==> src/rtl/layer_sdram_pkg.sv <==
// Shared types and helpers for the layer SDRAM read arbiter.
// Holds the FSM state enum, line width and a round-robin pick function.
package layer_sdram_pkg;

  localparam int LINE_BITS = 64;

  typedef enum logic [1:0] {
    IDLE,
    FETCH,
    HIT,
    DONE
  } arb_state_t;

  typedef struct packed {
    logic       found;
    logic [2:0] idx;
  } rr_pick_t;

  // Scan last+1 .. last+n (mod n), return the first requester.
  function automatic rr_pick_t rr_pick(
    input logic [7:0] req,
    input logic [2:0] last,
    input int         n
  );
    rr_pick_t r;
    int       c;
    r = '0;
    for (int k = 1; k <= 8; k++) begin
      c = (int'(last) + k) % n;
      if (k <= n && !r.found && req[3'(c)]) begin
        r.found = 1'b1;
        r.idx   = 3'(c);
      end
    end
    return r;
  endfunction

endpackage

==> src/rtl/layer_sdram_rr_pick.sv <==
// Combinational round-robin priority selector (up to 8 requesters).
// Ports: req/last in; grant index and found flag out.
module layer_sdram_rr_pick
  import layer_sdram_pkg::*;
#(
  parameter int NUM_CH = 2,
  parameter int IW     = (NUM_CH > 1) ? $clog2(NUM_CH) : 1
) (
  input  logic [NUM_CH-1:0] req,
  input  logic [IW-1:0]     last,
  output logic [IW-1:0]     grant,
  output logic              found
);

  rr_pick_t p;

  always_comb begin
    p     = rr_pick(8'(req), 3'(last), NUM_CH);
    grant = IW'(p.idx);
    found = p.found;
  end

endmodule

==> src/rtl/layer_sdram_arb.sv <==
// N-channel layer fetch arbiter onto one 64-bit SDRAM read port.
// Ports: CLK_32M/RESET; ch_* client side; sdr_* SDRAM side; paused, busy.
module layer_sdram_arb
  import layer_sdram_pkg::*;
#(
  parameter int NUM_CH = 2,
  parameter int CH_AW  = 20,
  parameter int DW     = 32,
  parameter int SDR_AW = 24,
  parameter logic [NUM_CH*SDR_AW-1:0] BASE_ADDRS = '0
) (
  input  logic                    CLK_32M,
  input  logic                    RESET,
  input  logic [NUM_CH*CH_AW-1:0] ch_addr,
  input  logic [NUM_CH-1:0]       ch_req,
  output logic [NUM_CH-1:0]       ch_rdy,
  output logic [DW-1:0]           ch_data,
  output logic [SDR_AW:1]         sdr_addr,
  output logic                    sdr_req,
  input  logic                    sdr_rdy,
  input  logic [63:0]             sdr_data,
  input  logic                    paused,
  output logic                    busy
);

  localparam int IW = (NUM_CH > 1) ? $clog2(NUM_CH) : 1;
  localparam int SH = (DW == 64) ? 2 : 1;

  arb_state_t state, state_nx;

  logic [IW-1:0]        rr_last, g_q, pick;
  logic                 found, grant;
  logic [NUM_CH-1:0]    pend, cand;
  logic [CH_AW-1:0]     pa;
  logic [SDR_AW-1:0]    pbase, full, aligned;
  logic                 psel, hit, sel_q;
  logic [SDR_AW-1:0]    addr_q, cache_tag;
  logic [LINE_BITS-1:0] cache_line;
  logic                 cache_valid;

  function automatic logic [DW-1:0] word_of(
    input logic [63:0] line,
    input logic        s
  );
    logic [63:0] w;
    w = s ? {32'b0, line[63:32]} : line;
    return DW'(w);
  endfunction

  // A channel just handed ch_rdy sits out one IDLE scan.
  assign cand = ch_req & ~(ch_rdy | pend);

  layer_sdram_rr_pick #(
    .NUM_CH(NUM_CH),
    .IW    (IW)
  ) u_pick (
    .req  (cand),
    .last (rr_last),
    .grant(pick),
    .found(found)
  );

  always_comb begin
    pa      = ch_addr[pick*CH_AW +: CH_AW];
    pbase   = BASE_ADDRS[pick*SDR_AW +: SDR_AW];
    full    = pbase + SDR_AW'({pa, {SH{1'b0}}});
    aligned = full & ~SDR_AW'(3);
    psel    = (DW == 32) && full[1];
    hit     = cache_valid && (aligned == cache_tag);
    grant   = (state == IDLE) && !paused && found;
  end

  assign sdr_addr = addr_q;
  assign busy     = (state != IDLE);

  always_ff @(posedge CLK_32M or posedge RESET) begin
    if (RESET) state <= IDLE;
    else       state <= state_nx;
  end

  always_comb begin
    state_nx = state;
    unique case (state)
      IDLE:      if (grant) state_nx = hit ? HIT : FETCH;
      FETCH:     if (sdr_rdy) state_nx = DONE;
      HIT, DONE: state_nx = IDLE;
      default:   state_nx = IDLE;
    endcase
  end

  always_ff @(posedge CLK_32M or posedge RESET) begin
    if (RESET) begin
      rr_last     <= IW'(NUM_CH - 1);
      g_q         <= '0;
      sel_q       <= 1'b0;
      addr_q      <= '0;
      sdr_req     <= 1'b0;
      ch_rdy      <= '0;
      ch_data     <= '0;
      pend        <= '0;
      cache_line  <= '0;
      cache_tag   <= '0;
      cache_valid <= 1'b0;
    end else begin
      pend   <= (state == DONE) ? ch_rdy : '0;
      ch_rdy <= '0;
      if (grant) begin
        g_q     <= pick;
        rr_last <= pick;
        sel_q   <= psel;
        addr_q  <= aligned;
        sdr_req <= !hit;
      end
      if (state == FETCH && sdr_rdy) begin
        cache_line  <= sdr_data;
        cache_tag   <= addr_q;
        cache_valid <= 1'b1;
        sdr_req     <= 1'b0;
        ch_rdy      <= NUM_CH'(1) << g_q;
        ch_data     <= word_of(sdr_data, sel_q);
      end
      if (state == HIT) begin
        ch_rdy  <= NUM_CH'(1) << g_q;
        ch_data <= word_of(cache_line, sel_q);
      end
    end
  end

endmodule

==> config.mk <==
export PLATFORM = asap7
export DESIGN_NAME = layer_sdram_arb
export DESIGN_NICKNAME = d
export VERILOG_FILES = /design/src/rtl/layer_sdram_pkg.sv /design/src/rtl/layer_sdram_rr_pick.sv /design/src/rtl/layer_sdram_arb.sv
export SDC_FILE = /design/constraint.sdc
export NUM_CORES = 1
export LEC_CHECK = 0
export CAP_MARGIN = 30
export CORE_ASPECT_RATIO = 1.4
export CORE_MARGIN = 1
export CORE_UTILIZATION = 50
export CORNER = TC
export DETAILED_ROUTE_END_ITERATION = 8
export DONT_BUFFER_PORTS = 1
export PLACE_DENSITY = 0.72
export SYNTH_ARGS = -nofsm -noshare
export SYNTH_HDL_FRONTEND = slang
export SYNTH_SLANG_ARGS = --single-unit
export TNS_END_PERCENT = 100
==> constraint.sdc <==
# times in ps, capacitances in fF
create_clock -name CLK_32M -period 1600 [get_ports CLK_32M]
set_clock_uncertainty 20 [all_clocks]
set_input_delay 320 -clock CLK_32M [delete_from_list [all_inputs] [get_ports CLK_32M]]
set_output_delay 320 -clock CLK_32M [all_outputs]
set_load 2 [all_outputs]
==> results.json, run 1 <==
{
  "ctsHoldBuffers": 0,
  "synth.avg_cell_area_um2": 0.145,
  "start_kind": "primary input",
  "antenna_left": 0,
  "fillers": 1200,
  "worstPathArrival_ps": 707,
  "power.density_mw_per_mm2": 4580,
  "maxCapViolCount": 0,
  "wl_per_cell_um": 2.24,
  "final_common_cell": "NAND2x1",
  "critPathMaxStageDelay_ps": 93,
  "ctsRootBufferMaster": "BUFx4",
  "die-area_um2": 294,
  "cp_slowest_cell": "OAI21x1",
  "routed_wl_um": 2350,
  "clk_path_buf_depth": 2,
  "min_path_type": "flip-flop to flip-flop",
  "synth-async-reset-ratio_pct": 100,
  "grt_pass1_vias": 6671,
  "seq_area_frac_synth_pct": 48.0,
  "nets": 1014,
  "fin_crit_ps": 657,
  "path_buf_inv": 0,
  "crit_chain": "NAND3x1 -> OAI21x1 -> AO21x2 -> AO211x2 -> OR5x1 -> OR5x1 -> OA211x2",
  "irDropWorstVdd_mv": 1.48,
  "dp.cells": 1014,
  "worstSetupPathType": "primary input to flip-flop",
  "core_um2": 224,
  "first_iter_violations": 203,
  "clk_latency_ps": 85,
  "fmax_ghz": 1.52,
  "finalWorstSetupSlack_ps": 943,
  "stdcell_count": 1046,
  "cp_max_fo": 26,
  "vias": 7601,
  "fin_util_pct": 56.5,
  "globalRouteOverflowTotal": 0,
  "multi_input_area_um2": 51.8,
  "gr-usage-all-layers_pct": 9.78,
  "cts_tree": "done",
  "grt_max_degree": 84,
  "seq_area_um2": 55.0,
  "first_pass_iters": 4,
  "port_buffers": 0,
  "viasPerCell": 7.27,
  "numCtsBuffers": 17,
  "syn_area_um2": 114,
  "dp_hpwl_um": 1590,
  "synth_cell_types": 29,
  "crit_top_cell": "OR5x1",
  "drc": 0,
  "diodes": 0,
  "drv_slew": 0,
  "endpoint_kind": "flip-flop",
  "gp_congestion": 0.550,
  "syn2layout_area_growth_pct": 10.5,
  "die_y_um": 19.9,
  "preCtsSetupSlack_ps": 871,
  "hold_viol": 0,
  "row_count": 65,
  "final_cell_mix": "NAND2x1 (154), DFFASRHQNx1 (145), TIEHIx1 (145)",
  "fin_tns_setup_ps": 0,
  "hold_path.startpoint": "ch_data[1]",
  "status": "finished, final reports clean",
  "synthCells": 791,
  "r2r-start": "state[1]",
  "cp_data_required_time_ps": 1650,
  "p_leak_nw": 84.1,
  "setup_viol": 0,
  "critPathTopFamily": "compound AO/OA/AOI/OAI gates",
  "grt_first_pass_wirelength_um": 3580,
  "synth-seq-cells": 145,
  "ys.flop_type": "DFFASRHQNx1",
  "rsz0062_at_grt": "false",
  "cts_resized": 0,
  "ys.warnings.count": 1,
  "max_slew.worst_pin.slew_ps": 250,
  "clkSinkCount": 145,
  "period_share_pct": 41.0,
  "crit_start": "ch_req[0]",
  "start_util_pct": 51.2,
  "cts_setup_buffers": 0,
  "path_clk_slew_ps": 15,
  "slew_headroom_pct": 21.9,
  "layout-drive-gt1-share_pct": 33.1,
  "io_pins": 170,
  "cts_max_level": 4,
  "die_x_um": 14.8
}
[power breakdown]
| group | total (mW) | switching, mW | internal [mW] |
|---|---|---|---|
| clock | 0.103 | 0.0398 | 0.0627 |
| combinational | 0.248 | 0.119 | 0.129 |
| sequential | 0.229 | 0.0410 | 0.188 |
| total | 0.579 | 0.200 | 0.379 |
[path summary, 6_finish.rpt]
kind | cells after the start | end | slack [ps]
worst min register to register | 1 | ch_data[1] | 37
worst max-delay path | 7 | state[0] | 943
worst min-delay path | 1 | ch_data[1] | 37
max in group asynchronous | 2 | rr_last | 1079
worst max register to register | 8 | ch_data[24] | 1081
min in group asynchronous | 1 | cache_tag[9] | 224
[worst reg2reg max path: cells and delay by family, from the launching register on]
kind	cells	stage delay, ps
flops	1	83
simple gates	3	167
buf+inv	3	186
compound gates	2	55
[per-stage QoR]
step / cell area [µm²] / total power [mW] / hold WS (ps)
floorplan: 121 / 0.459 / 34.2
global placement: 120 / 0.474 / 36.7
detailed placement: 121 / 0.478 / 36.3
CTS: 126 / 0.581 / 36.8
global route: 126 / 0.600 / 38.8
finish: 126 / 0.579 / 37.1
[flip-flops by register name (all words and copies together), names as in the netlist]
signal	cells
state	2
sel_q	1
cache_valid	1
rr_last	1
ch_data	32
pend	2
sdr_req	1
cache_tag	19
sdr_addr	19
g_q	1
cache_line	64
ch_rdy	2
[Yosys cell counts (all sizes together) (5+ instances only)]
master | instances | area, µm²
NAND2 | 154 | 13.5
DFFASRHQN | 145 | 55.0
OA21 | 134 | 13.7
OA211 | 85 | 9.91
INV | 65 | 2.84
BUF | 61 | 4.72
OR3 | 40 | 3.50
AO21 | 28 | 2.49
OR2 | 21 | 1.84
AND2 | 14 | 1.22
XNOR2 | 14 | 2.39
NOR2 | 8 | 0.700
AND3 | 5 | 0.554
[cells by family (layout without fill, tap and decap cells)]
family / count (synthesis) / count (layout) / synth area share, %
DFF: 145 / 145 / 48.0
and+or+nand+nor: 248 / 248 / 19.2
buffers and inverters: 126 / 103 / 6.61
AOI/OAI and AO/OA: 256 / 256 / 24.0
xor gates and xnor gates: 14 / 14 / 2.09
other: 2 / 150 / 0.0765
[metal layers]
| layer | up-vias | GRT usage, % | wire (µm) |
|---|---|---|---|
| M1 | 2721 | - | - |
| M2 | 4224 | 20.7 | 779 |
| M3 | 525 | 18.2 | 1080 |
| M4 | 129 | 5.10 | 305 |
| M5 | 2 | 4.67 | 178 |
| M6 | 0 | 0 | 0 |
| M7 | - | 0 | 0 |
[area by class of cell]
cell class                 instances  area share, %
tap                              130           3.00
sequential                       145           43.5
tie                              150           5.19
timing repair buffer               7           1.04
inverter                          65           2.28
multi-input combinational        518           41.0
clock inverter                     2          0.115
clock buffer                      29           3.95
(Power assumes the default switching activity.)
==> run 2, diff against run 1 <==
- PLACE_DENSITY: 0.72 -> 0.74
- clock period: 1600 -> 560 ps (I/O delays scaled with it)
==> run 2 against run 1 <==
Non-clock buffer count grew 5. Critical path type is now flip-flop to flip-flop. Power rose to 2.9 times the previous value. Clock power grew to 3.0 times the previous value.
==> results.json, run 2 (synthesis results as in run 1) <==
{
  "drv_slew": 0,
  "clk_latency_ps": 84,
  "cts_max_level": 4,
  "slew_headroom_pct": 27.8,
  "rsz0062_at_grt": "false",
  "port_buffers": 0,
  "reg2reg_slack_ps": 126,
  "fin_crit_ps": 434,
  "worstSetupEndpoint": "state[0]",
  "hold_viol": 0,
  "fmax_ghz": 2.31,
  "viasPerCell": 7.21,
  "grt_pass1_vias": 6866,
  "numCtsBuffers": 17,
  "drc": 0,
  "crit_chain": "AND3x4 -> OAI21x1 -> AO21x1 -> AO221x1 -> OR5x1 -> OR5x1 -> OA211x2",
  "row_count": 65,
  "cp_data_required_time_ps": 616,
  "globalRouteOverflowTotal": 0,
  "cts_setup_buffers": 0,
  "die_y_um": 19.9,
  "ctsHoldBuffers": 0,
  "routed_wl_um": 2330,
  "antenna_left": 0,
  "cp_slowest_cell": "OAI21x1",
  "nets": 1019,
  "core_um2": 224,
  "power.density_mw_per_mm2": 13200,
  "dp_hpwl_um": 1590,
  "worstPathArrival_ps": 490,
  "clk_path_buf_depth": 2,
  "min_path_type": "primary input to flip-flop",
  "syn2layout_area_growth_pct": 10.9,
  "endpoint_kind": "flip-flop",
  "irDropWorstVdd_mv": 3.99,
  "critPathMaxStageDelay_ps": 70,
  "max_slew.worst_pin.slew_ps": 231,
  "largest_register_ff_count": 64,
  "io_pins": 170,
  "gr-usage-all-layers_pct": 9.78,
  "cts_tree": "done",
  "gp_congestion": 0.559,
  "finalWorstSetupSlack_ps": 126,
  "preCtsSetupSlack_ps": 94.5,
  "die_x_um": 14.8,
  "die-area_um2": 294,
  "fin_tns_setup_ps": 0,
  "final_common_cell": "NAND2x1",
  "reg.largest.list": "cache_line: 64 flops, ch_data: 32 flops",
  "ctsRootBufferMaster": "BUFx4",
  "clkSinkCount": 145,
  "status": "finished, final reports clean",
  "multi_input_area_um2": 51.8,
  "fin_util_pct": 56.8,
  "diodes": 0,
  "maxCapViolCount": 0,
  "fillers": 1187,
  "cp_max_fo": 26,
  "first_pass_iters": 4,
  "grt_first_pass_wirelength_um": 3620,
  "final_cell_mix": "NAND2x1 (154), DFFASRHQNx1 (145), TIEHIx1 (145)",
  "crit_start": "ch_rdy[1]",
  "worstSetupPathType": "flip-flop to flip-flop",
  "vias": 7590,
  "grt_max_degree": 165,
  "start_util_pct": 51.2,
  "first_iter_violations": 197,
  "start_kind": "flip-flop",
  "cts_resized": 0,
  "r2r-start": "ch_rdy[1]",
  "wl_per_cell_um": 2.21,
  "crit_top_cell": "OR5x1",
  "period_share_pct": 77.4,
  "path_clk_slew_ps": 14,
  "max_flop_register": "cache_line",
  "setup_viol": 0,
  "p_leak_nw": 84.2,
  "r2r-end": "state[0]",
  "layout-drive-gt1-share_pct": 33.5,
  "r2r_cells": 7,
  "seq_area_um2": 55.0
}
-- run 2: cell types whose count changed in the layout (fill, tap and decap cells not counted) --
cell    change
INVx3       -2
BUFx2       -1
BUFx6f      +2
BUFx24      -2
BUFx3       +4
BUFx10      +2
BUFx8       +3
-- run 2: layout make-up --
type	instances	area share, %
clock buffers	32	4.46
inverters	65	2.27
multi-input cells	518	40.8
flip-flops and latches	145	43.3
well taps	130	2.99
tie cells	150	5.17
repair buffers	12	1.01
-- run 2: how the worst min path moves through the flow --
stage	from	end	slack, ps	depth (start not counted)
5_1_grt	sdr_data[33]	cache_line[33]	5	1
4_1_cts	sdr_data[33]	cache_line[33]	9	1
3_5_place_dp	cache_valid	cache_valid	37	1
2_1_floorplan	cache_valid	cache_valid	34	1
6_report	sdr_data[33]	cache_line[33]	12	1
3_3_place_gp	ch_data[1]	ch_data[1]	37	1
-- run 2: stage by stage --
| step | std cells | cell area, µm² | total power, mW | hold slack, ps |
|---|---|---|---|---|
| final | 1052 | 127 | 1.67 | 12.1 |
| after CTS | 1052 | 127 | 1.68 | 9.02 |
| after detailed placement | 1020 | 121 | 1.36 | 37.0 |
| after global routing | 1052 | 127 | 1.73 | 5.34 |
| after global placement | 1020 | 121 | 1.35 | 36.6 |
| after floorplan | 939 | 121 | 1.31 | 34.2 |
-- run 2: metal layers --
layer	vias up	track usage, %	routed length, µm
M3	548	17.8	1050
M4	131	5.30	320
M5	0	4.94	188
M1	2731	-	-
M6	0	0	0
M7	-	0	0
M2	4180	20.6	765
-- run 2: critical path, delay by kind of cell (launching register included) --
| family | cells | cell delay (ps) |
|---|---|---|
| flops | 1 | 68 |
| compound gates | 4 | 180 |
| simple gates | 3 | 151 |
-- run 2: power breakdown --
part | switching (mW) | internal (mW) | total [mW] | leakage, nW
Combinational | 0.357 | 0.364 | 0.720 | 48.9
Clock | 0.113 | 0.201 | 0.314 | 8.17
Sequential | 0.101 | 0.536 | 0.637 | 27.2
Total | 0.571 | 1.10 | 1.67 | 84.2
==> run 3, diff against run 2 <==
- PLACE_DENSITY: 0.74 -> 0.72
- clock period: 560 -> 420 ps (I/O delays scaled with it)
==> run 3 against run 2 <==
Cell count up 13%. Sequential cell count unchanged. Register-to-register slack got worse by 110 ps. Hold slack worse by 6.7 ps. Clock-buffer cell count decreased by 6. Setup slack worse by 110 ps. Via count rose by 8.1%. Critical path type unchanged. Critical endpoint unchanged.
==> results.json, run 3 (synthesis results as in run 1) <==
{
  "reg.largest.list": "cache_line: 64 flops, ch_data: 32 flops",
  "start_util_pct": 51.2,
  "nets": 1152,
  "r2r-end": "state[0]",
  "period_share_pct": 95.5,
  "max_flop_register": "cache_line",
  "numCtsBuffers": 17,
  "irDropWorstVdd_mv": 4.47,
  "worstSetupPathType": "flip-flop to flip-flop",
  "globalRouteOverflowTotal": 0,
  "fmax_ghz": 2.49,
  "start_kind": "flip-flop",
  "cts_max_level": 4,
  "routed_wl_um": 2530,
  "core_um2": 224,
  "rsz0062_at_grt": "false",
  "largest_register_ff_count": 64,
  "min_path_type": "primary input to flip-flop",
  "hold_depth": 2,
  "cts_setup_buffers": 0,
  "antenna_left": 0,
  "clk_path_buf_depth": 2,
  "cp_data_required_time_ps": 475,
  "dp_hpwl_um": 1650,
  "fin_tns_setup_ps": 0,
  "final_common_cell": "NAND2x1",
  "drv_slew": 0,
  "p_leak_nw": 94.2,
  "setup_viol": 0,
  "cp_max_fo": 13,
  "clkSinkCount": 145,
  "gr-usage-all-layers_pct": 10.5,
  "path_clk_slew_ps": 18,
  "hold_viol": 0,
  "reg2reg_slack_ps": 19,
  "first_pass_iters": 4,
  "diodes": 0,
  "drc": 0,
  "holdPathEnd": "cache_line[16]",
  "fillers": 1187,
  "finalWorstSetupSlack_ps": 18.9,
  "die_x_um": 14.8,
  "port_buffers": 0,
  "final_cell_mix": "NAND2x1 (154), DFFASRHQNx1 (145), TIEHIx1 (145)",
  "cts_resized": 0,
  "syn2layout_area_growth_pct": 19.5,
  "vias": 8205,
  "status": "finished, final reports clean",
  "wl_per_cell_um": 2.13,
  "hold_path.startpoint": "sdr_data[16]",
  "cts_tree": "done",
  "fin_total_pwr_mw": 2.30,
  "first_iter_violations": 217,
  "io_pins": 170,
  "grt_pass1_vias": 7353,
  "gp_congestion": 0.569,
  "layout-drive-gt1-share_pct": 41.9,
  "power.density_mw_per_mm2": 16800,
  "max_slew.worst_pin.slew_ps": 320,
  "ctsRootBufferMaster": "BUFx4",
  "slew_headroom_pct": 0.0898,
  "endpoint_kind": "flip-flop",
  "clk_latency_ps": 85,
  "grt_max_degree": 101,
  "die_y_um": 19.9,
  "r2r-start": "ch_rdy[1]",
  "viasPerCell": 6.92,
  "r2r_cells": 8,
  "preCtsSetupSlack_ps": 18.0,
  "die-area_um2": 294,
  "maxCapViolCount": 0,
  "fin_crit_ps": 401,
  "row_count": 65,
  "grt_first_pass_wirelength_um": 3860,
  "worstPathArrival_ps": 456
}
-- run 3: cell types whose count changed in the layout (fill, tap and decap cells not counted), sizes merged --
cell and change:
INV +6, BUF +127
-- run 3: repair_timing --
action	in CTS	in global routing
endpoints found under the hold margin	123	33
hold buffers	95	28
setup endpoints to repair	0	0
-- run 3: cell type report --
| class | count | area [µm²] | share of cell area [%] |
|---|---|---|---|
| Clock buffer | 26 | 4.86 | 3.55 |
| Tap cell | 130 | 3.79 | 2.77 |
| Multi-Input combinational cell | 518 | 51.8 | 37.9 |
| Tie cell | 150 | 6.56 | 4.80 |
| Clock inverter | 6 | 0.481 | 0.352 |
| Sequential cell | 145 | 55.0 | 40.2 |
| Inverter | 65 | 2.89 | 2.11 |
| Timing Repair Buffer | 145 | 11.4 | 8.31 |
-- run 3: worst max path at each step --
stage               cells after the start  slack [ps]       end       from
global placement                        8          19  state[0]  ch_req[1]
floorplan                               1          39   rr_last      RESET
detailed placement                      8          18  state[0]  ch_req[1]
finish                                  8          19  state[0]  ch_rdy[1]
global route                            8          14  state[0]  ch_rdy[1]
CTS                                     8          22  state[0]  ch_rdy[1]
-- run 3: critical path: stages, from the launching register on --
cell,delay [ps]
DFFASRHQNx1,71
AND3x4,43
BUFx3,30
OA211x2,39
AO21x1,29
XNOR2x1,23
OR5x1,50
OR5x1,48
OA211x2,36
-- run 3: routing by layer --
metal	vias to the layer above	track usage, %	wire length (µm)
M4	120	4.93	330
M6	0	0	0
M1	2997	-	-
M7	-	0	0
M5	2	3.82	139
M2	4485	22.4	808
M3	601	20.5	1250
-- run 3: metrics by stage --
step                hold WS (ps)  std cells  instance area (µm²)  util [%]
floorplan                   34.2        939                  121         -
detailed placement          36.4       1030                  122      54.7
global route              0.0609       1185                  137      61.1
finish                      5.40       1185                  137      61.1
global placement            36.6       1030                  122      54.7
CTS                        0.164       1157                  135      60.2
-- run 3: power breakdown --
group / internal (mW) / switching (mW)
Clock: 0.240 / 0.161
Combinational: 0.544 / 0.501
Sequential: 0.715 / 0.135
Total: 1.50 / 0.797
